### config.mk
export PLATFORM = asap7
export DESIGN_NAME = fixed_norm_div_seq
export DESIGN_NICKNAME = d
export VERILOG_FILES = /design/src/rtl/fixed_norm_div_seq.sv
export SDC_FILE = /design/constraint.sdc
export NUM_CORES = 1
export LEC_CHECK = 0
export ABC_AREA = 1
export BUFFER_PORTS_ARGS = -buffer_cell BUFx4_ASAP7_75t_R
export CORE_ASPECT_RATIO = 1.4
export CORE_MARGIN = 1
export CORE_UTILIZATION = 61
export CORNER = WC
export DETAILED_ROUTE_END_ITERATION = 8
export PLACE_DENSITY_LB_ADDON = 0.12
export RECOVER_POWER = 25
export SLEW_MARGIN = 10
export SYNTH_ARGS = -nofsm -noshare
export SYNTH_HDL_FRONTEND = slang
export SYNTH_SLANG_ARGS = --single-unit
### constraint.sdc
# times in ps, capacitances in fF
create_clock -name clk -period 550 [get_ports clk]
set_input_delay 110 -clock clk [delete_from_list [all_inputs] [get_ports clk]]
set_output_delay 110 -clock clk [all_outputs]
set_load 2 [all_outputs]
### src/rtl/fixed_norm_div_seq.sv
// fixed_norm_div_seq: multi-cycle signed FixedNorm restoring divider, one quotient bit per clock
module fixed_norm_div_seq #(
    parameter int DATA_W = 16,
    parameter int FRAC_W = 14
) (
    input  logic              clk,
    input  logic              reset,
    input  logic              in_valid,
    output logic              in_ready,
    input  logic [DATA_W-1:0] in_a,
    input  logic [DATA_W-1:0] in_b,
    output logic              out_valid,
    input  logic              out_ready,
    output logic [DATA_W-1:0] out_q,
    output logic              out_sat,
    output logic              out_dbz
);
    localparam int N  = DATA_W + FRAC_W;
    localparam int CW = $clog2(N);
    localparam logic [DATA_W-1:0] POS_MAX = {1'b0, {(DATA_W-1){1'b1}}};
    localparam logic [DATA_W-1:0] NEG_MAX = {1'b1, {(DATA_W-2){1'b0}}, 1'b1};

    typedef enum logic [1:0] {IDLE, RUN, DONE} state_t;

    state_t            state, state_nx;
    logic [CW-1:0]     cnt;
    logic [N-1:0]      d, q, q_nx;
    logic [DATA_W-1:0] a_mag_in, b_mag_in, b_mag, r, r_sh, r_nx, q_mag;
    logic              sign, dbz, ge, over, accept;

    assign in_ready  = state == IDLE;
    assign out_valid = state == DONE;
    assign accept    = in_valid && in_ready;
    assign a_mag_in  = in_a[DATA_W-1] ? -in_a : in_a;
    assign b_mag_in  = in_b[DATA_W-1] ? -in_b : in_b;

    // State register
    always_ff @(posedge clk) begin
        if (reset) state <= IDLE;
        else       state <= state_nx;
    end

    // Next state: accept in IDLE, leave RUN exactly at cnt==0, hold DONE until taken
    always_comb begin
        state_nx = state;
        state_nx = state == IDLE ? (accept ? RUN : IDLE)
                 : state == RUN  ? (cnt == '0 ? DONE : RUN)
                 : (out_ready ? IDLE : DONE);
    end

    // One restoring step; the partial remainder stays below |b| so DATA_W bits hold the shifted value
    always_comb begin
        r_sh  = (r << 1) | {{(DATA_W-1){1'b0}}, d[N-1]};
        ge    = r_sh >= b_mag;
        r_nx  = ge ? r_sh - b_mag : r_sh;
        q_nx  = (q << 1) | {{(N-1){1'b0}}, ge};
        over  = dbz || (q_nx > {{FRAC_W{1'b0}}, POS_MAX});
        q_mag = q_nx[DATA_W-1:0];
    end

    // Operand capture, iteration and result registration; divide-by-zero takes a single RUN pass
    always_ff @(posedge clk) begin
        if (reset) begin
            cnt     <= '0;
            d       <= '0;
            q       <= '0;
            r       <= '0;
            b_mag   <= '0;
            sign    <= 1'b0;
            dbz     <= 1'b0;
            out_q   <= '0;
            out_sat <= 1'b0;
            out_dbz <= 1'b0;
        end else if (accept) begin
            sign    <= in_a[DATA_W-1] ^ in_b[DATA_W-1];
            b_mag   <= b_mag_in;
            d       <= {a_mag_in, {FRAC_W{1'b0}}};
            q       <= '0;
            r       <= '0;
            dbz     <= in_b == '0;
            cnt     <= in_b == '0 ? '0 : CW'(N-1);
            out_sat <= 1'b0;
            out_dbz <= 1'b0;
        end else if (state == RUN) begin
            d <= d << 1;
            r <= r_nx;
            q <= q_nx;
            if (cnt == '0) begin
                out_q   <= over ? (sign ? NEG_MAX : POS_MAX) : (sign ? -q_mag : q_mag);
                out_sat <= over;
                out_dbz <= dbz;
            end else begin
                cnt <= cnt - 1'b1;
            end
        end
    end
endmodule
==> out/results.tsv, run 1 <==
metric	value	unit
status	finished clean	
drt_first_pass_iters	3	
tritoncts	built	
ir_drop	3812	uV
clk_path_buf_depth	2	
rows	55	
reg2reg_from	b_mag[0]$_SDFFE_PP0P_	
avgSynthCellArea	0.1153	sq um
worstPathRequired	630	ps
worstReg2RegEnd	out_q[3]$_SDFFE_PP0P_	
avgViaCountPerCell	6.701	
antenna_cells	0	
postCtsHoldBufs	0	
clk_latency	101	ps
wl_per_cell	1.740	um
cts_made_buffers	9	
grt_pass1_vias	6929	
post-place-ws	10.93	ps
totalWireLength	1.794	mm
die_area	220.4	sq um
mostFrequentLayoutCells	INVx1 (142), DFFHQNx1 (103), AO21x1 (97)	
fin_crit_sh	0.9775	
r2r_slack	12	ps
final_common_cell	INVx1	
die_width	12.84	um
hold_violations	0	
htreeDepth	3	
layout.nets	954	
reg2reg_depth	13	
leakagePower	1417	nW
syn_area	100.3	sq um
clock-skew-final	7.901	ps
max_freq	1860	MHz
root_buffer	BUFx4	
cp-start-kind	flop	
ant_nets	0	
yosysUniqueCellTypes	35	
seq_area_frac_synth	0.2994	
timing.slew.headroom	0.2131	
path_clk_slew	49	ps
grt_pass1_wl	3.075	mm
synth_nets	908	
rsz0062_at_grt	true	
grt_usage	0.1040	
worstSetupEndpointType	flop	
stdcell_count	1031	
drc	0	
boundaryPins	56	
whs_path_depth	2	
areaGrowthSynthToFinish	10.09	%
post-route-min-period	537.6	ps
synth_seq_cells	103	
cap_violations	0	
min_to	b_mag[0]$_SDFFE_PP0P_	
powerDensity	5085	mW/mm^2
critPathArrivalTime	618	ps
route.vias.total	6909	
critPathKind	reg -> reg	
start_util	0.6255	
post_route_cells_drive_above_1_share	0.2790	
n_fill_cell	887	
portBuffers	55	
cts.sinks	103	
p_total	0.5616	mW
coreArea	160.4	sq um
hold_class	in -> reg	
die_h	17.17	um
setup_ws	12.38	ps
dp.cells	1005	
synthFlopType	DFFHQNx1	
gp_congestion	0.5504	
final.setup.tns	0	ps
async_reset_ff_frac	0	
critPathMaxFanout	6	
worstHoldStart	in_b[0]	
slew_viol_final	0	
syn_inst	870	
grt_max_degree	57	
dpl.hpwl	1.413	mm
tightest_slew	251.8	ps
drtIter0Drc	155	
finalSetupViolations	0	
yosys_warnings	1	
grt_overflow_total	0	
==> area by class of cell <==
cell class,instances,area (sq um),share of cell area
Multi-Input combinational cell,565,59.62,0.5399
Sequential cell,103,30.03,0.2720
Timing Repair Buffer,93,8.515,0.07711
Inverter,144,6.357,0.05757
Tap cell,110,3.208,0.02905
Clock buffer,10,1.356,0.01228
Clock inverter,6,1.341,0.01215
==> worst max path at each step <==
stage          slack, ps                  start                    end
6_report              12  b_mag[0]$_SDFFE_PP0P_  out_q[3]$_SDFFE_PP0P_
5_1_grt              -10  b_mag[0]$_SDFFE_PP0P_  out_q[3]$_SDFFE_PP0P_
2_1_floorplan         34     d[29]$_SDFFE_PP0P_     r[14]$_SDFFE_PP0P_
3_3_place_gp          24  b_mag[0]$_SDFFE_PP0P_  out_q[2]$_SDFFE_PP0P_
4_1_cts                3  b_mag[0]$_SDFFE_PP0P_  out_q[2]$_SDFFE_PP0P_
3_5_place_dp          11  b_mag[0]$_SDFFE_PP0P_  out_q[2]$_SDFFE_PP0P_
==> synthesized netlist by cell type (3+ instances only) <==
cell / count / share of area
NOR2x1: 73 / 0.064
BUFx2: 55 / 0.040
AND4x1: 6 / 0.0061
AO32x1: 15 / 0.017
OR4x1: 8 / 0.0081
NAND2x1: 56 / 0.049
NOR3x1: 3 / 0.0048
XOR2x2: 38 / 0.061
DFFHQNx1: 103 / 0.30
AO22x1: 5 / 0.0065
NAND3x1: 6 / 0.0096
OA21x2: 31 / 0.032
AOI21x1: 64 / 0.074
OAI21x1: 41 / 0.048
AND2x2: 54 / 0.047
OAI22x1: 4 / 0.0058
AO21x1: 98 / 0.085
OA211x2: 6 / 0.0070
XNOR2x2: 11 / 0.018
AOI211x1: 3 / 0.0052
OR3x1: 11 / 0.0096
INVx1: 142 / 0.062
AND3x1: 21 / 0.018
==> cell families (layout without fill, tap and decap cells) <==
group / count (synthesis) / after routing / synth area share
AO/OA/AOI/OAI: 269 / 269 / 0.2846
XOR/XNOR: 50 / 50 / 0.08009
adder cells (fa/ha/maj): 2 / 2 / 0.004070
buffers and inverters: 202 / 253 / 0.1070
flip-flops: 103 / 103 / 0.2994
AND/OR/NAND/NOR: 244 / 244 / 0.2249
==> power breakdown <==
group / switching [mW] / internal (mW) / leakage [nW] / total, mW
clock: 0.0668 / 0.0447 / 36.8 / 0.112
combinational: 0.131 / 0.109 / 1110 / 0.241
sequential: 0.0117 / 0.197 / 271 / 0.209
==> through the flow <==
stage	utilization	cell area, sq um	hold slack [ps]
2_1_floorplan	-	100.3	80.99
3_3_place_gp	0.6665	106.9	83.47
3_5_place_dp	0.6665	106.9	84.92
4_1_cts	0.6835	109.6	48.54
5_1_grt	0.6885	110.4	45.42
6_report	0.6885	110.4	51.36
==> metal layers <==
metal / part of all wire / track usage / wire, um
M7: 0 / 0 / 0
M6: 0 / 0 / 0
M5: 0.025 / 0.03070 / 45
M4: 0.064 / 0.02011 / 115
M3: 0.57 / 0.2401 / 1014
M2: 0.35 / 0.2067 / 620
==> sequential cells by signal, summed over array words and instances (netlist names) <==
| name | flops |
|---|---|
| b_mag | 16 |
| cnt | 5 |
| d | 16 |
| dbz | 1 |
| out_dbz | 1 |
| out_q | 16 |
| out_sat | 1 |
| q | 29 |
| r | 15 |
| sign | 1 |
| state | 2 |
==> worst max-delay path: stages (launching register included) <==
cell and delay [ps]:
DFFHQNx1 83, INVx1 20, AND2x4 34, FAx1 40
INVx1 34, AOI22x1 30, AOI21x1 32, NOR2x1 24
OAI21x1 27, NAND3x2 56, NOR2x2 36, NOR2x1 26
XNOR2x1 38, OA21x2 36
==> repair_timing <==
item | 4_1_cts | 5_1_grt
gates cloned | 0 | 0
gates resized for setup | 1 | 5
setup buffers | 0 | 10
pin swaps | 0 | 13
endpoints found under the setup margin | 2 | 21
Note: power is estimated with default switching activity, not from simulation.
==> run 2: changes to the inputs <==
ABC_AREA = unset   (was 1)
==> out/results.tsv, run 2 <==
metric	value	unit
critPathMaxFanout	4	
rsz0062_at_grt	true	
synth_top_area_frac	0.2970	
post_route_cells_drive_above_1_share	0.4646	
wl_per_cell	1.955	um
grt_usage	0.1080	
cp-start-kind	flop	
die_area	222.0	sq um
die_width	12.88	um
leakagePower	1432	nW
totalWireLength	1.961	mm
violations	negative setup slack	
seq_area_frac_synth	0.2970	
avgViaCountPerCell	7.341	
slowest_delay	82	ps
switching_share	0.3405	
rows	56	
die_h	17.23	um
drc	0	
clkPwrFrac	0.188	
cts_made_buffers	9	
status	finished with violations	
slew_viol_final	0	
cap_violations	0	
worstPathRequired	650	ps
n_fill_cell	883	
root_buffer	BUFx4	
tightest_slew	190.2	ps
yosysUniqueCellTypes	45	
clk_latency	101	ps
route.vias.total	7363	
boundaryPins	56	
p_switching	0.2239	mW
post-route-util	0.6811	
synthFlopType	DFFHQNx1	
regArea	30.05	sq um
top_register	q	
timing.slew.headroom	0.4058	
grt_pass1_wl	3.188	mm
grt_pass1_vias	6963	
clk_path_buf_depth	2	
max_freq	1654	MHz
multi_input_comb_area	59.09	sq um
clock-skew-final	8.062	ps
syn_area	101.1	sq um
syn_inst	838	
critPathKind	reg -> reg	
worstSetupEndpointType	flop	
grt_overflow_total	0	
internal-power	0.4323	mW
synthTopCellsByArea	DFFHQNx1 (30%), OA211x2 (8.1%), BUFx2 (7.4%), XNOR2x2 (6.5%), NAND2x1 (5.3%)	
seq_power_share	0.339	
tritoncts	built	
synth_top_cell_by_area	DFFHQNx1	
grt_max_degree	44	
portBuffers	55	
synth_nets	876	
synthTopCellsByCount	BUFx2 (103), DFFHQNx1 (103), INVx1 (84), OA211x2 (70), NAND2x1 (61)	
comb_power_share	0.474	
antenna_cells	0	
setup_ws	-54.42	ps
powerDensity	5883	mW/mm^2
p_total	0.6576	mW
coreArea	164.1	sq um
layout.nets	924	
r2r_slack	-54	ps
critPathArrivalTime	704	ps
post-place-ws	-59.83	ps
yosys_warnings	1	
gp_congestion	0.5448	
postCtsHoldBufs	0	
hold_class	in -> reg	
cts.sinks	103	
post-route-min-period	604.4	ps
path_clk_slew	49	ps
mostFrequentLayoutCells	DFFHQNx1 (102), INVx1 (83), BUFx2 (77)	
largest_reg_flops	29	
final_common_cell	DFFHQNx1	
drt_first_pass_iters	4	
ir_drop	3068	uV
path_cells	INVx1 > AND2x2 > FAx1 > INVx1 > FAx1 > AO21x1 > AO32x1 > AO221x1 > AND3x4 > XOR2x2 > AND2x2 > XNOR2x2 > AO32x1	
async_reset_ff_frac	0	
avgSynthCellArea	0.1207	sq um
dpl.hpwl	1.497	mm
fin_crit_sh	1.099	
ant_nets	0	
hold_violations	0	
worst_path_max_delay_cell	DFFHQNx1	
final.setup.tns	-820.7	ps
drtIter0Drc	172	
htreeDepth	3	
finalSetupViolations	30	
synth_seq_cells	103	
start_util	0.6161	
areaGrowthSynthToFinish	10.56	%
run 2: area by class of cell:
type	count	share of cell area
flip-flops and latches	103	0.2688
multi-input cells	539	0.5286
repair buffers	148	0.1153
inverters	85	0.03352
well taps	112	0.02922
clock buffers	12	0.01709
clock inverters	4	0.007434
run 2: timing repair:
item	CTS	global route
setup buffers	5	0
resized for setup	18	1
pin swaps	15	7
cloned	1	0
setup endpoints to repair	31	32
run 2: power groups by stage:
| stage | logic (mW) | clock network, mW | registers (mW) |
|---|---|---|---|
| after CTS | 0.310 | 0.124 | 0.223 |
| final | 0.311 | 0.123 | 0.223 |
| after global routing | 0.324 | 0.129 | 0.224 |
| after global placement | 0.295 | 0 | 0.230 |
| after detailed placement | 0.298 | 0 | 0.230 |
| after floorplan | 0.257 | 0 | 0.227 |
run 2: final timing paths:
path                                             from                     end  cells after the start
worst max register to register  b_mag[0]$_SDFFE_PP0P_       r[9]$_SDFFE_PP0P_                     13
worst min register to register     d[17]$_SDFFE_PP0P_      d[17]$_SDFFE_PP0P_                      1
worst max-delay path            b_mag[0]$_SDFFE_PP0P_       r[9]$_SDFFE_PP0P_                     13
worst min-delay path                         in_b[14]  b_mag[14]$_SDFFE_PP0P_                      3
run 2: worst max-delay path, delay by kind of cell, from the launching register on:
family                     cells  cell delay (ps)
xor gates and xnor gates       2              101
buffers and inverters          2               50
AOI/OAI and AO/OA              4              195
DFF                            1               82
adders and majority gates      2               66
and+or+nand+nor                3              110
run 2: kinds of logic (layout without fill, tap and decap cells):
group | after synthesis | after routing | share of synthesized area
adder cells (fa/ha/maj) | 8 | 8 | 0.01182
flip-flops | 103 | 103 | 0.2970
AND/OR/NAND/NOR | 253 | 254 | 0.2265
AO/OA/AOI/OAI | 226 | 226 | 0.2613
XOR/XNOR | 51 | 51 | 0.08118
buffers and inverters | 197 | 249 | 0.1221
run 2: through the flow:
stage          area [sq um]  hold WS [ps]  std cells
3_3_place_gp          108.1         74.96        981
6_report              111.8         50.77       1003
4_1_cts               111.8         48.60       1003
5_1_grt               111.8         44.90       1003
3_5_place_dp          108.1         75.91        981
2_1_floorplan         101.3         72.86        838
run 2: metal layers:
metal	GRT usage	routed length (um)
M7	0	0
M6	0	0
M5	0.03654	67
M4	0.01877	135
M3	0.2478	1087
M2	0.2155	670
